[src/rtl/aux_uart_boot_loader.sv]
// UART (8N1) boot loader: streams a little-endian word image into program memory, then releases the MCU.
// Define BOOT_CHECKSUM_EN to require a trailing XOR checksum byte before boot is accepted.
module aux_uart_boot_loader #(
   parameter int unsigned CLK_FREQUENCY = 50000000,
   parameter int unsigned BAUD_RATE     = 115200,
   parameter int unsigned N_WORDS       = 1024,
   parameter int unsigned TIMEOUT_BITS  = 1000,
   localparam int unsigned ADDR_W       = $clog2(N_WORDS)
) (
   input  logic              clk,
   input  logic              reset_n,
   input  logic              rx,
   output logic              mem_we,
   output logic [ADDR_W-1:0] mem_waddr,
   output logic [31:0]       mem_wdata,
   output logic              cpu_reset_n,
   output logic              boot_done,
   output logic              boot_error,
   output logic              frame_error
);

   localparam int unsigned CLKS_PER_BIT = CLK_FREQUENCY / BAUD_RATE;
   localparam int unsigned CNT_W        = $clog2(CLKS_PER_BIT + 1);
   localparam int unsigned TO_CYCLES    = TIMEOUT_BITS * CLKS_PER_BIT;
   localparam int unsigned TO_W         = $clog2(TO_CYCLES + 1);
   localparam logic [CNT_W-1:0]  BIT_LAST  = CNT_W'(CLKS_PER_BIT - 1);
   localparam logic [CNT_W-1:0]  HALF_LAST = CNT_W'(CLKS_PER_BIT / 2 - 1);
   localparam logic [TO_W-1:0]   TO_LAST   = TO_W'(TO_CYCLES - 1);
   localparam logic [ADDR_W-1:0] ADDR_LAST = ADDR_W'(N_WORDS - 1);

   typedef enum logic [1:0] {RxIdle, RxStart, RxData, RxStop} rx_state_e;
`ifdef BOOT_CHECKSUM_EN
   typedef enum logic [1:0] {LdLoad, LdCheck, LdDone, LdError} ld_state_e;
`else
   typedef enum logic [1:0] {LdLoad, LdDone, LdError} ld_state_e;
`endif

   // Receiver
   rx_state_e        rx_state_q, rx_state_d;
   logic             rx_meta_q, rx_sync_q, rx_prev_q;
   logic [CNT_W-1:0] cnt_q, cnt_d;
   logic [2:0]       bit_idx_q, bit_idx_d;
   logic [7:0]       shift_q, shift_d;
   logic             byte_valid_q, byte_valid_d;
   logic             frame_error_q, frame_error_d;

   always_ff @(posedge clk) begin
      if (!reset_n) begin
         rx_meta_q     <= 1'b1;
         rx_sync_q     <= 1'b1;
         rx_prev_q     <= 1'b1;
         rx_state_q    <= RxIdle;
         cnt_q         <= '0;
         bit_idx_q     <= '0;
         shift_q       <= '0;
         byte_valid_q  <= 1'b0;
         frame_error_q <= 1'b0;
      end else begin
         rx_meta_q     <= rx;
         rx_sync_q     <= rx_meta_q;
         rx_prev_q     <= rx_sync_q;
         rx_state_q    <= rx_state_d;
         cnt_q         <= cnt_d;
         bit_idx_q     <= bit_idx_d;
         shift_q       <= shift_d;
         byte_valid_q  <= byte_valid_d;
         frame_error_q <= frame_error_d;
      end
   end

   always_comb begin
      rx_state_d    = rx_state_q;
      cnt_d         = cnt_q + 1'b1;
      bit_idx_d     = bit_idx_q;
      shift_d       = shift_q;
      byte_valid_d  = 1'b0;
      frame_error_d = 1'b0;
      case (rx_state_q)
         RxIdle: begin
            cnt_d = '0;
            if (rx_prev_q && !rx_sync_q) rx_state_d = RxStart;
         end
         RxStart: if (cnt_q == HALF_LAST) begin
            cnt_d      = '0;
            bit_idx_d  = '0;
            rx_state_d = rx_sync_q ? RxIdle : RxData;
         end
         RxData: if (cnt_q == BIT_LAST) begin
            cnt_d     = '0;
            shift_d   = {rx_sync_q, shift_q[7:1]};
            bit_idx_d = bit_idx_q + 3'd1;
            if (bit_idx_q == 3'd7) rx_state_d = RxStop;
         end
         RxStop: if (cnt_q == BIT_LAST) begin
            cnt_d      = '0;
            rx_state_d = RxIdle;
            if (rx_sync_q) byte_valid_d = 1'b1;
            else           frame_error_d = 1'b1;
         end
         default: rx_state_d = RxIdle;
      endcase
   end

   // Loader
   ld_state_e         ld_state_q, ld_state_d;
   logic [1:0]        byte_idx_q, byte_idx_d;
   logic [ADDR_W-1:0] word_cnt_q, word_cnt_d;
   logic [23:0]       data_q, data_d;
   logic              got_byte_q, got_byte_d;
   logic [TO_W-1:0]   idle_cnt_q, idle_cnt_d;
   logic              mem_we_q, mem_we_d;
   logic [ADDR_W-1:0] mem_waddr_q, mem_waddr_d;
   logic [31:0]       mem_wdata_q, mem_wdata_d;
   logic              boot_done_q, boot_error_q;
   logic              rx_active, timeout;
`ifdef BOOT_CHECKSUM_EN
   logic [7:0]        xor_q, xor_d;
`endif

   // Any line activity (low level or a byte in flight) restarts the idle timer.
   assign rx_active = (rx_state_q != RxIdle) || !rx_sync_q;
   assign timeout   = got_byte_q && !rx_active && (idle_cnt_q == TO_LAST);

   always_ff @(posedge clk) begin
      if (!reset_n) begin
         ld_state_q   <= LdLoad;
         byte_idx_q   <= '0;
         word_cnt_q   <= '0;
         data_q       <= '0;
         got_byte_q   <= 1'b0;
         idle_cnt_q   <= '0;
         mem_we_q     <= 1'b0;
         mem_waddr_q  <= '0;
         mem_wdata_q  <= '0;
         boot_done_q  <= 1'b0;
         boot_error_q <= 1'b0;
`ifdef BOOT_CHECKSUM_EN
         xor_q        <= '0;
`endif
      end else begin
         ld_state_q   <= ld_state_d;
         byte_idx_q   <= byte_idx_d;
         word_cnt_q   <= word_cnt_d;
         data_q       <= data_d;
         got_byte_q   <= got_byte_d;
         idle_cnt_q   <= idle_cnt_d;
         mem_we_q     <= mem_we_d;
         mem_waddr_q  <= mem_waddr_d;
         mem_wdata_q  <= mem_wdata_d;
         boot_done_q  <= (ld_state_q == LdDone);
         boot_error_q <= (ld_state_q == LdError);
`ifdef BOOT_CHECKSUM_EN
         xor_q        <= xor_d;
`endif
      end
   end

   always_comb begin
      ld_state_d  = ld_state_q;
      byte_idx_d  = byte_idx_q;
      word_cnt_d  = word_cnt_q;
      data_d      = data_q;
      got_byte_d  = got_byte_q;
      mem_we_d    = 1'b0;
      mem_waddr_d = mem_waddr_q;
      mem_wdata_d = mem_wdata_q;
`ifdef BOOT_CHECKSUM_EN
      xor_d       = xor_q;
`endif
      if (rx_active || !got_byte_q) idle_cnt_d = '0;
      else if (idle_cnt_q != TO_LAST) idle_cnt_d = idle_cnt_q + 1'b1;
      else idle_cnt_d = idle_cnt_q;

      case (ld_state_q)
         LdLoad: begin
            if (byte_valid_q) begin
               got_byte_d = 1'b1;
`ifdef BOOT_CHECKSUM_EN
               xor_d      = xor_q ^ shift_q;
`endif
               if (byte_idx_q == 2'd3) begin
                  mem_we_d    = 1'b1;
                  mem_waddr_d = word_cnt_q;
                  mem_wdata_d = {shift_q, data_q};
                  byte_idx_d  = '0;
                  if (word_cnt_q == ADDR_LAST) begin
`ifdef BOOT_CHECKSUM_EN
                     ld_state_d = LdCheck;
`else
                     ld_state_d = LdDone;
`endif
                  end else begin
                     word_cnt_d = word_cnt_q + 1'b1;
                  end
               end else begin
                  case (byte_idx_q)
                     2'd0:    data_d[7:0]   = shift_q;
                     2'd1:    data_d[15:8]  = shift_q;
                     default: data_d[23:16] = shift_q;
                  endcase
                  byte_idx_d = byte_idx_q + 2'd1;
               end
            end else if (timeout) begin
               ld_state_d = LdError;
            end
         end
`ifdef BOOT_CHECKSUM_EN
         LdCheck: begin
            if (byte_valid_q) ld_state_d = (shift_q == xor_q) ? LdDone : LdError;
            else if (timeout) ld_state_d = LdError;
         end
`endif
         LdDone, LdError: ;
         default: ld_state_d = LdLoad;
      endcase
   end

   assign mem_we      = mem_we_q;
   assign mem_waddr   = mem_waddr_q;
   assign mem_wdata   = mem_wdata_q;
   assign boot_done   = boot_done_q;
   assign cpu_reset_n = boot_done_q;
   assign boot_error  = boot_error_q;
   assign frame_error = frame_error_q;

endmodule

[config.mk]
export PLATFORM = asap7
export DESIGN_NAME = aux_uart_boot_loader
export DESIGN_NICKNAME = d
export VERILOG_FILES = /design/src/rtl/aux_uart_boot_loader.sv
export SDC_FILE = /design/constraint.sdc
export NUM_CORES = 1
export LEC_CHECK = 0
export BUFFER_PORTS_ARGS = -buffer_cell BUFx2_ASAP7_75t_R
export CAP_MARGIN = 40
export CORE_MARGIN = 1.2
export CORE_UTILIZATION = 30
export CORNER = BC
export CTS_CLUSTER_DIAMETER = 30
export CTS_CLUSTER_SIZE = 8
export DETAILED_ROUTE_END_ITERATION = 6
export GPL_TIMING_DRIVEN = 0
export MAX_ROUTING_LAYER = M5
export PLACE_DENSITY = 0.54
export SLEW_MARGIN = 25
export SYNTH_ARGS = -nofsm -noshare
export SYNTH_HDL_FRONTEND = slang
export SYNTH_SLANG_ARGS = --single-unit
[constraint.sdc]
# times in ps, capacitances in fF
create_clock -name clk -period 250 [get_ports clk]
set_input_delay 50 -clock clk [delete_from_list [all_inputs] [get_ports clk]]
set_output_delay 50 -clock clk [all_outputs]
set_load 3 [all_outputs]
Word-level counts from Yosys, hierarchy flattened
Cells that the tools add are included.
{"block": "word_totals", "inputBits": 3, "wordCells": 104, "output_inout_bits": 47, "reg_bits": 130}
{"block": "classes", "n_mux": 22, "n_reduce_logical": 29, "bitwise": 5, "n_eq_ne": 21, "addsub": 5}
{"cell": "one-hot mux 9 bit (3 select lines)", "count": 1}
{"cell": "2-to-1 mux 2 bit", "count": 11}
{"cell": "AND reduction 4 bit", "count": 5}
{"cell": "adder 19 x 1 -> 19 bit (second input constant)", "count": 1}
{"cell": "== test 19 bit (second input constant)", "count": 1}
{"cell": "!= test 19 bit (second input constant)", "count": 1}
{"cell": "2-to-1 mux 9 bit", "count": 2}
{"cell": "AND reduction 3 bit", "count": 4}
{"cell": "adder 10 x 1 -> 10 bit (second input constant)", "count": 1}
{"cell": "== test 10 bit (second input constant)", "count": 1}
{"cell": "!= test 2 bit (second input constant)", "count": 5}
{"cell": "adder 9 x 1 -> 9 bit (second input constant)", "count": 1}
{"cell": "== test 9 x 8 -> 1 bit (second input constant)", "count": 1}
{"cell": "== test 9 bit (second input constant)", "count": 1}
{"cell": "!= test 3 bit (second input constant)", "count": 3}
{"cell": "== test 2 bit (second input constant)", "count": 4}
{"cell": "one-hot mux 2 bit (4 select lines)", "count": 1}
{"cell": "OR reduction 2 bit", "count": 4}
{"cell": "== test 2 x 1 -> 1 bit (second input constant)", "count": 3}
{"cell": "logical NOT 2 bit", "count": 3}
{"cell": "2-to-1 mux 3 bit", "count": 2}
{"cell": "one-hot mux 3 bit (2 select lines)", "count": 1}
{"cell": "inverter 1 bit", "count": 5}
{"cell": "AND reduction 5 bit", "count": 1}
{"cell": "other kinds (10)", "count": 19}

Depth between registers and ports, before layout
Gate-level depths: netlist of run 1.
{"block": "logic_depth", "ltp_word": 8, "mapped_depth": 8, "mapped_depth_nobuf": 5}

Least setup slack after synthesis of run 1
No wires, ideal clock.
{"block": "synth_timing", "path_type": "register to register", "from": "register idle_cnt_q[0]", "to": "register idle_cnt_q[18]", "period_less_slack_ps": 213.0, "t_required_ps": 235.1, "setup_slack_ps": 37.0, "n_path_buf": 1, "arrival_ps": 198.1, "path_stages_with_launch": 7, "setup_ps": 14.9, "cell_sequence": "DFFHQNx1 OR4x1 BUFx6f OR4x2 OR4x1 XOR2x2 AND2x4"}
{"block": "synth_between", "elab_chain_cells": 1, "word_cells_on_any_way": 2, "cone_classes": "add/sub (1); eq/ne (1)"}
{"item": "from (decl)", "line_no": "110", "source": "logic [TO_W-1:0] idle_cnt_q, idle_cnt_d;"}
{"item": "from (signal assigned)", "line_no": "146", "source": "idle_cnt_q <= idle_cnt_d;"}
{"item": "adder 19 x 1 -> 19 bit or != test 19 bit (tied branches)", "line_no": "171", "source": "else if (idle_cnt_q != TO_LAST) idle_cnt_d = idle_cnt_q + 1'b1;"}
Parallel ways exist; a longest one is shown, timed or not.
A chain may end at the register's enable or synchronous reset.

Worst setup path after layout of run 1
Ends and elaborated chain as after synthesis.

==> results of run 1 <==
## final cells by class
class                      instances  area [um2]  area share (%)
clock buffer                      23        4.49            4.93
tap                              118        3.44            3.78
multi-input combinational        334        33.5            36.7
inverter                         109        4.77            5.23
clock inverter                     7       0.569           0.624
buffer                            36        2.86            3.14
sequential                       130        37.9            41.6
timing repair buffer              50        3.65            4.00
## cell usage in the layout, fill, tap and decap left out
master / synthesis / final
NAND2x1: 106 / 106
AND4x2: 1 / 1
BUFx2: 30 / 83
AND2x4: 1 / 1
AND3x1: 41 / 41
AND5x1: 3 / 3
DFFHQNx1: 130 / 130
BUFx4: 0 / 1
AO21x1: 7 / 7
OR5x1: 5 / 5
OA31x2: 1 / 1
BUFx4f: 1 / 1
OR2x4: 1 / 1
BUFx6f: 2 / 2
XNOR2x2: 2 / 2
BUFx12: 0 / 2
INVx1: 109 / 109
AOI22x1: 1 / 1
XOR2x2: 3 / 3
BUFx10: 0 / 16
OAI21x1: 6 / 6
OA21x2: 7 / 7
INVx3: 0 / 5
AND2x2: 8 / 8
OR2x2: 14 / 14
AND5x2: 1 / 1
OR4x1: 9 / 9
AOI21x1: 4 / 4
INVx5: 0 / 2
OA211x2: 79 / 79
OR3x1: 15 / 15
AND4x1: 6 / 6
BUFx24: 0 / 1
NOR2x1: 8 / 8
OR3x4: 2 / 2
OR4x2: 2 / 2
BUFx3: 3 / 3
NOR3x1: 1 / 1
## power by group through the flow
| stage | logic (mW) | clock network, mW | registers [mW] |
|---|---|---|---|
| 2_1_floorplan | 0.0168 | 0 | 0.812 |
| 3_3_place_gp | 0.0212 | 0 | 0.812 |
| 3_5_place_dp | 0.0214 | 0 | 0.812 |
| 4_1_cts | 0.0217 | 0.845 | 0.789 |
| 5_1_grt | 0.0228 | 0.873 | 0.788 |
| 6_report | 0.0215 | 0.835 | 0.788 |
## how the worst max path moves through the flow
stage	from	end	slack [ps]	depth (start not counted)
2_1_floorplan	idle_cnt_q[0]	idle_cnt_q[18]	37	6
4_1_cts	idle_cnt_q[0]	idle_cnt_q[18]	35	6
3_5_place_dp	idle_cnt_q[0]	idle_cnt_q[18]	29	6
6_report	idle_cnt_q[0]	idle_cnt_q[18]	34	6
3_3_place_gp	idle_cnt_q[0]	idle_cnt_q[18]	30	6
5_1_grt	idle_cnt_q[0]	idle_cnt_q[18]	28	6
## flip-flops by register name, indices dropped and copies added (netlist names)
name / cells
frame_error: 1
byte_valid_q: 1
rx_state_q: 2
data_q: 24
got_byte_q: 1
boot_error: 1
mem_we: 1
word_cnt_q: 10
byte_idx_q: 2
idle_cnt_q: 19
rx_prev_q: 1
rx_meta_q: 1
mem_waddr: 10
shift_q: 8
rx_sync_q: 1
ld_state_q: 2
boot_done: 1
cnt_q: 9
mem_wdata: 32
bit_idx_q: 3
## metrics by stage
step	cells	utilization, %	instance area (um2)	power [mW]	hold WS, ps
2_1_floorplan	609	-	79.0	0.829	30.4
3_3_place_gp	776	33.4	86.0	0.833	30.6
3_5_place_dp	776	33.4	86.0	0.834	30.6
4_1_cts	807	35.4	91.1	1.65	8.28
5_1_grt	807	35.4	91.1	1.68	6.40
6_report	807	35.4	91.1	1.64	10.0
## logic make-up (layout without fill, tap and decap cells)
logic type                Yosys count  in the layout
and+or+nand+nor                   224            224
buffers and inverters             145            225
DFF                               130            130
AOI/OAI and AO/OA                 105            105
xor gates and xnor gates            5              5
## layer usage
layer,share of wire (%),track usage (%)
M6,0,-
M5,2.5,1.54
M3,48,10.2
M2,44,11.6
M7,0,-
M4,5.0,1.85
## worst register-to-register path: cells and delay by family (launching register included)
kind	cells	stage delay, ps
XOR/XNOR	1	27
AND/OR/NAND/NOR	4	115
buffers and inverters	1	17
flip-flops	1	52
## repair_timing
action	4_1_cts	5_1_grt
hold buffers	1	0
endpoints found under the hold margin	1	0
setup buffers	0	0
==> impl_results.md, run 1 <==
* CP delay by family, top: simple AND/OR/NAND/NOR gates
* Gate Count Post-Synth at between 600 and 700
* TritonCTS clock tree: built
* Fin crit share at about 86%
* Post-synthesis area per instance at roughly 0.13 um2
* Nets@finish at slightly below 700
* DIE WIDTH at 18.6 um
* Slowest cell on crit path: DFFHQNx1
* Worst hold start: rx
* Power share of the combinational group at under 10%
* Max Slew Vio Count at 0
* H-Tree Depth at 4
* Total gr overflow at 0
* Critical R2R Launch: idle_cnt_q[0]
* Setup WS pre-CTS at about 29 ps
* RSZ-0062 raised after global routing: false
* Simple-gate share of the synthesized area at about a quarter
* Final worst path period need at 216 ps
* Row count at between 50 and 60
* Kind of critical path: reg2reg
* Synthesis-to-finish area growth at 15.4%
* CTS root buf: BUFx4
* Drt drc at 0
* Worst skew pair latency at between 60 and 70 ps
* Number of CTS-inserted buffers at 17
* Die Span Y at ~19 um
* Routed len/inst at 1.76 um
* DR iter-0 viols at roughly 130
* Hold Violations, Final at 0
* M2 Wirelength at approximately 620 um
* CP most frequent cell: OR4x1
* Worst-path clk slew at 11 ps
* Sw Pwr at roughly 0.34 mW
* Compound-Gate Fraction of Synth Area at approximately 15%
* Final-layout fill cell count at around 1200
* Yosys warning total at 1
* Max Freq at 4.63 GHz
* Largest family of logic cells by synthesized area: simple AND/OR/NAND/NOR gates
* Number of diodes at 0
* Global Route Usage Sum at under 10%
* Crit path max fanout at 10
* Sequential power share at between 40% and 50%
* Max transition margin at 84.6%
* Gpl congestion at 0.572
* Xor and xnor area share after synthesis at about 1.0%
* FF-to-FF End: idle_cnt_q[18]
* Max incr delay on CP at 52 ps
* Setup TNS at 0 ps
* M4 WL post-DR at about 70 um
* Worst Path Required at 306 ps
* Crit path capture type: flop
* Switching Fraction at around a fifth
* M3 wire length at roughly 690 um
* Status: complete, no violations
* Max Cap Viol at 0
* Io pins at 50
* Area share of fa/ha/maj cells after synthesis at 0%
* Yosys top cell by area: DFFHQNx1
* Die Area at ~350 um2
* Int Power at roughly 1.3 mW
* Pleak at 61.1 nW
* Dominant cells by area after synthesis: DFFHQNx1 48%, NAND2x1 12%, OA211x2 12%, INVx1 6.0%, AND3x1 4.5%
* Final Worst Setup Slack at 34.2 ps
* Hold Crit Class: in2reg
* R2r setup slk at between 30 and 40 ps
* Synth unique cells at 32
* Share of post-route cells with drive strength above 1 at roughly a third
* WP data arrival at around 270 ps
* Critical Path, Cell by Cell: OR4x1, BUFx6f, OR4x2, OR4x1, XOR2x2, AND2x4
* Core box area at 257 um2
* Routed vias at 5037
* Synth Cell Area at 79.0 um2
* Worst vdd ir at 0.00536 V
* Ys flop type: DFFHQNx1
* Syn nets at 612
* Tightest Pin Transition at 49.4 ps
* Routed vias/inst at 6.24
* Area share of the largest cell type after synthesis at a little under half
* Vias in the first global route at just under 5000
* Clock Path Buffers at 2
* I/O Buffers at 49
* First-pass DRT Iterations at 3
* Sequential fraction of the synthesis area at 48.0%
* Clock power share at slightly above 50%
* CTS sink count at 130
* Cts repair resizes at 0
* Worst Path Buf+Inv at 1
* Most instantiated cells after synthesis: 130 x DFFHQNx1, 109 x INVx1, 106 x NAND2x1
* ANT nets after route at 0
* Largest net degree at the start of global routing at 17
* WHS Endpoint: rx_meta_q
* Routed WL at 1.42 mm
* Post-synthesis async set-or-reset flop share at 0%
* Setup Viol. Count Final at 0
* Startpoint class of the critical path: flop
* Initial Utilization at 30.7%
* Min-Delay Path Depth at 4
* Most common cell in the netlist: DFFHQNx1
* Setup Skew at approximately 3.8 ps
* DP Wirelength at ~1.1 mm
* PwrDens at 18000 mW/mm2
* FF+latch count, synth at 130
* R2R depth at 6
* First-pass GRT wire length at around 2.3 mm
Power figures use the tool's default switching activity.
==> inputs of run 2 (changes only) <==
--- a/config.mk
+++ b/config.mk
@@ -8,14 +8,14 @@
 export BUFFER_PORTS_ARGS = -buffer_cell BUFx2_ASAP7_75t_R
 export CAP_MARGIN = 40
 export CORE_MARGIN = 1.2
-export CORE_UTILIZATION = 30
+export CORE_UTILIZATION = 40
 export CORNER = BC
 export CTS_CLUSTER_DIAMETER = 30
 export CTS_CLUSTER_SIZE = 8
 export DETAILED_ROUTE_END_ITERATION = 6
 export GPL_TIMING_DRIVEN = 0
 export MAX_ROUTING_LAYER = M5
-export PLACE_DENSITY = 0.54
+export PLACE_DENSITY = 0.65
 export SLEW_MARGIN = 25
 export SYNTH_ARGS = -nofsm -noshare
 export SYNTH_HDL_FRONTEND = slang
==> impl_results.md, run 2 (synthesis gave the netlist of run 1 again) <==
* Largest net degree at the start of global routing at 17 (unchanged)
* Most Crowded Layer GR: M2
* Share of post-route cells with drive strength above 1 at 34.7% (+0.19 points)
* Area of the multi-input gates at 33.5 um2 (unchanged)
* First-pass DRT Iterations at 4 (+1)
* Global Route Usage Sum at 8.21% (+1.5 points)
* Routed vias at 5033 (-0.079%)
* Max reg flops at 32 (unchanged)
* Max Freq at 4.56 GHz (-1.6%)
* Kind of critical path: reg2reg
* PwrDens at 19700 mW/mm2 (+9.1%)
* DP Wirelength at 993 um (-7.0%)
* Setup Skew at 4.26 ps (+0.480 ps)
* Initial Utilization at 41.0% (+10 points)
* Worst vdd ir at 0.00629 V (+17%)
* Setup TNS at 0 ps (unchanged)
* Int Power at 1.45 mW (+10%)
* CTS root buf: BUFx4
* Critical R2R Launch: idle_cnt_q[0]
* Die Span Y at 16.5 um (-12%)
* Final instance area at 91.8 um2 (+0.75%)
* Hold Violations, Final at 0 (unchanged)
* Number of diodes at 0 (unchanged)
* First-pass GRT wire length at 2.22 mm (-4.2%)
* Routed len/inst at 1.70 um (-3.5%)
* Core box area at 193 um2 (-25%)
* Row count at 51 (-14%)
* ANT nets after route at 0 (unchanged)
* Pleak at 62.3 nW (+2.0%)
* CTS sink count at 130 (unchanged)
* Final Worst Setup Slack at 30.7 ps (-3.41 ps)
* CP most frequent cell: OR4x1
* I/O Buffers at 49 (unchanged)
* Max Slew Vio Count at 0 (unchanged)
* CP delay by family, top: simple AND/OR/NAND/NOR gates
* Cts repair resizes at 0 (unchanged)
* Crit path capture type: flop
* DR iter-0 viols at 153 (+19%)
* Placement Cell Area at 85.5 um2 (-0.54%)
* FF-to-FF End: idle_cnt_q[18]
* Setup WS pre-CTS at 29.8 ps (+1.07 ps)
* DIE WIDTH at 16.5 um (-12%)
* WHS Endpoint: rx_meta_q
* R2R depth at 6 (unchanged)
* Min-Delay Path Depth at 4 (unchanged)
* TritonCTS clock tree: built
* Synthesis-to-finish area growth at 16.2%
* RSZ-0062 raised after global routing: false
* Worst Path Buf+Inv at 1 (unchanged)
* FF+latch area at 37.9 um2 (unchanged)
* WP data arrival at 272 ps (about the same)
* Highest-count cells in the layout ignoring fill and taps: 130 x DFFHQNx1, 109 x INVx1, 106 x NAND2x1
* Most common cell after layout, fill and taps aside: DFFHQNx1
* Clock power share at 55.2% (+4.4 points)
* M3 wire length at 662 um (-3.8%)
* Worst skew pair latency at 62 ps (about the same)
* Critical Path, Cell by Cell: OR4x1, BUFx6f, OR4x2, OR4x1, XOR2x2, AND2x4
* Setup Viol. Count Final at 0 (unchanged)
* Slowest cell on crit path: DFFHQNx1
* M2 Use GR at 14.1% (+2.5 points)
* Routed WL at 1.35 mm (-5.2%)
* Worst-path clk slew at 12 ps (about the same)
* H-Tree Depth at 4 (unchanged)
* Sw Pwr at 0.360 mW (+7.5%)
* Crit path max fanout at 10 (unchanged)
* Max Cap Viol at 0 (unchanged)
* Final worst path period need at 219 ps (+3.41 ps)
* M4 global-route usage at 2.48% (+0.63 points)
* Clock Path Buffers at 2 (unchanged)
* Max transition margin at 84.4% (-0.13 points)
* M2 Wirelength at 561 um (-10%)
* M4 WL post-DR at 87 um (+23%)
* Number of CTS-inserted buffers at 17 (unchanged)
* Fin crit share at 87.7% (+1.4 points)
* R2r setup slk at 31 ps (-3 ps)
* Startpoint class of the critical path: flop
* Total gr overflow at 0 (unchanged)
* Switching Fraction at 19.9% (-0.45 points)
* Hold Crit Class: in2reg
* Die Area at 271 um2 (-22%)
* Routed vias/inst at 6.35 (+1.7%)
* Tightest Pin Transition at 49.8 ps (+0.401 ps)
* Worst hold start: rx
* Worst Path Required at 302 ps (-3 ps)
* M3 usage in global routing at 12.6% (+2.3 points)
* Status: complete, no violations
* Drt drc at 0 (unchanged)
* Final-layout fill cell count at 999 (-17%)
* Power share of the combinational group at 1.2% (about the same)
* Nets@finish at 681 (unchanged)
* Sequential power share at 43.6% (-4.3 points)
* Vias in the first global route at 4774 (-2.1%)
* Io pins at 50 (unchanged)
* Gpl congestion at 0.553 (-3.3%)
* Max incr delay on CP at 51 ps (about the same)
-- run 2: cell count changes in the layout (fill, tap and decap cells not counted) --
cell | previous run | this run
BUFx2 | 83 | 80
BUFx24 | 1 | 3
BUFx12 | 2 | 3
BUFx4f | 1 | 3
INVx3 | 5 | 4
INVx5 | 2 | 3
-- run 2: area by class of cell --
class | instances | area share, %
Sequential cell | 130 | 41.3
Multi-Input combinational cell | 334 | 36.4
Clock buffer | 25 | 6.11
Inverter | 109 | 5.19
Timing Repair Buffer | 50 | 3.97
Tap cell | 102 | 3.24
Buffer | 36 | 3.11
Clock inverter | 7 | 0.651
-- run 2: power groups by stage --
stage | clock network (mW) | registers (mW) | logic, mW
6_report | 0.998 | 0.788 | 0.0213
5_1_grt | 1.03 | 0.787 | 0.0225
4_1_cts | 1.00 | 0.788 | 0.0214
3_5_place_dp | 0 | 0.812 | 0.0210
3_3_place_gp | 0 | 0.812 | 0.0208
2_1_floorplan | 0 | 0.812 | 0.0168
-- run 2: through the flow --
step / utilization [%] / std cells / total power [mW] / hold slack, ps
after global placement: 44.4 / 760 / 0.833 / 30.6
after floorplan: - / 609 / 0.829 / 30.4
after CTS: 47.7 / 793 / 1.81 / 9.03
after detailed placement: 44.4 / 760 / 0.833 / 30.8
after global routing: 47.7 / 793 / 1.84 / 8.13
final: 47.7 / 793 / 1.81 / 10.1
-- run 2: worst min-delay path, cell delays in order --
cell,delay [ps]
BUFx2,10
BUFx2,12
INVx1,5
NAND2x1,5
-- run 2: worst max-delay path by stage --
stage,from,end,depth (start not counted)
2_1_floorplan,idle_cnt_q[0],idle_cnt_q[18],6
3_3_place_gp,idle_cnt_q[0],idle_cnt_q[18],6
3_5_place_dp,idle_cnt_q[0],idle_cnt_q[18],6
4_1_cts,idle_cnt_q[0],idle_cnt_q[18],6
5_1_grt,idle_cnt_q[0],idle_cnt_q[18],6
6_report,idle_cnt_q[0],idle_cnt_q[18],6
-- run 2: repair_timing --
action	in CTS	in global routing
hold buffers	1	0
hold endpoints to repair	1	0
setup endpoints to repair	0	0
setup buffers	0	0
-- run 2: routing by layer --
layer | share of wire (%) | vias to the layer above
M4 | 6.5 | 44
M2 | 42 | 2692
M6 | 0 | 0
M5 | 2.5 | 0
M7 | 0 | -
M1 | - | 2139
M3 | 49 | 158
==> inputs of run 3 (changes only) <==
==> constraint.sdc (replaced) <==
# times in ps, capacitances in fF
create_clock -name clk -period 250 [get_ports clk]
set_input_delay 25 -clock clk [delete_from_list [all_inputs] [get_ports clk]]
set_output_delay 25 -clock clk [all_outputs]
set_load 3 [all_outputs]
==> impl_results.md, run 3 (synthesis gave the netlist of run 1 again) <==
* Status: complete, no violations
* Final-layout fill cell count at 1000 (+0.10%)
* Worst Path Required at 302 ps (about the same)
* Placement Cell Area at 85.5 um2 (unchanged)
* Routed len/inst at 1.69 um (-0.38%)
* Max Slew Vio Count at 0 (unchanged)
* Highest-count cells in the layout ignoring fill and taps: 130 x DFFHQNx1, 109 x INVx1, 106 x NAND2x1
* Row count at 51 (unchanged)
* Number of CTS-inserted buffers at 17 (unchanged)
* DR iter-0 viols at 154 (+0.65%)
* Gpl congestion at 0.553 (unchanged)
* Global Route Usage Sum at 8.21% (unchanged)
* Die Area at 271 um2 (unchanged)
* H-Tree Depth at 4 (unchanged)
* R2r setup slk at 31 ps (about the same)
* Setup Skew at 4.15 ps (-0.115 ps)
* Number of diodes at 0 (unchanged)
* Setup Viol. Count Final at 0 (unchanged)
* Hold Crit Class: in2reg
* Tightest Pin Transition at 49.8 ps (-0.00653 ps)
* CTS sink count at 130 (unchanged)
* Initial Utilization at 41.0% (unchanged)
* First-pass GRT wire length at 2.22 mm (unchanged)
* First-pass DRT Iterations at 4 (unchanged)
* Routed vias at 5053 (+0.40%)
* Routed WL at 1.35 mm (unchanged)
* Final worst path period need at 219 ps (-0.0902 ps)
* Max Freq at 4.56 GHz (about the same)
* Vias in the first global route at 4774 (unchanged)
* Cts repair resizes at 0 (unchanged)
* Final instance area at 92.0 um2 (+0.24%)
* Worst-path clk slew at 12 ps (about the same)
* Setup TNS at 0 ps (unchanged)
* Max Cap Viol at 0 (unchanged)
* Worst skew pair latency at 62 ps (about the same)
* Synthesis-to-finish area growth at 16.5%
* Die Span Y at 16.5 um (unchanged)
* Share of post-route cells with drive strength above 1 at 35.0% (+0.28 points)
* Post-CTS Hold Fix Bufs at 3 (+2)
* Io pins at 50 (unchanged)
* Max reg flops at 32 (unchanged)
* I/O Buffers at 49 (unchanged)
* Crit path capture type: flop
* PwrDens at 19700 mW/mm2 (-0.15%)
* Hold Violations, Final at 0 (unchanged)
* Largest net degree at the start of global routing at 17 (unchanged)
* Routed vias/inst at 6.35 (about the same)
* TritonCTS clock tree: built
* Core box area at 193 um2 (unchanged)
* DP Wirelength at 993 um (unchanged)
* Kind of critical path: reg2reg
* DIE WIDTH at 16.5 um (unchanged)
* # Post-CTS Setup Buffers at 0 (unchanged)
* ANT nets after route at 0 (unchanged)
* Most common cell after layout, fill and taps aside: DFFHQNx1
* Pleak at 62.4 nW (+0.21%)
* Drt drc at 0 (unchanged)
* Setup WS pre-CTS at 29.8 ps (unchanged)
* Clock Path Buffers at 2 (unchanged)
* Final Worst Setup Slack at 30.8 ps (+0.0902 ps)
* Worst vdd ir at 0.00684 V (+8.8%)
* RSZ-0062 raised after global routing: false
* Fin crit share at 87.7% (about the same)
* CTS root buf: BUFx4
* Max transition margin at 84.4% (about the same)
* Startpoint class of the critical path: flop
* Total gr overflow at 0 (unchanged)
* Nets@finish at 684 (+0.44%)
* WP data arrival at 272 ps (about the same)
* Crit path max fanout at 10 (unchanged)
* Worst hold margin at 8.04 ps (-2.10 ps)
* Final core occ at 47.8% (+0.11 points)
==> run 3: cell types whose count changed in the layout (fill, tap and decap cells not counted) <==
cell   previous run  this run
BUFx2            80        83
==> run 3: metrics by stage <==
stage / power, mW / cells
after CTS: 1.81 / 795
after global placement: 0.833 / 760
after global routing: 1.84 / 796
final: 1.81 / 796
after floorplan: 0.829 / 609
after detailed placement: 0.833 / 760
==> run 3: layout make-up <==
| type | instances | area [um2] | share of cell area, % |
|---|---|---|---|
| clock buffers | 25 | 5.61 | 6.10 |
| inverters | 109 | 4.77 | 5.18 |
| flip-flops and latches | 130 | 37.9 | 41.2 |
| well taps | 102 | 2.97 | 3.23 |
| repair buffers | 53 | 3.86 | 4.20 |
| clock inverters | 7 | 0.598 | 0.649 |
| plain buffers | 36 | 2.86 | 3.10 |
| multi-input cells | 334 | 33.5 | 36.4 |
==> run 3: critical path, stage by stage (launching register included) <==
cell and delay, ps:
DFFHQNx1 51, OR4x1 33, BUFx6f 17, OR4x2 35, OR4x1 32, XOR2x2 27
AND2x4 13
==> run 3: path summary, 6_finish.rpt <==
check / startpoint / to / cells after the start
hold reg to reg: rx_meta_q / rx_sync_q / 1
hold / removal: rx / rx_meta_q / 6
setup / recovery: idle_cnt_q[0] / idle_cnt_q[18] / 6
setup reg to reg: idle_cnt_q[0] / idle_cnt_q[18] / 6
==> run 3: power breakdown <==
part           internal [mW]  switching, mW
registers              0.787        0.00116
clock network          0.653          0.346
logic                0.00854         0.0137
total                   1.45          0.361
==> run 3: per-layer routing <==
metal	vias to the layer above	wire length [um]	track usage (%)
M1	2145	-	-
M2	2703	563	14.1
M3	161	659	12.6
M4	44	88	2.48
M5	0	34	1.57
M6	0	0	-
M7	-	0	-
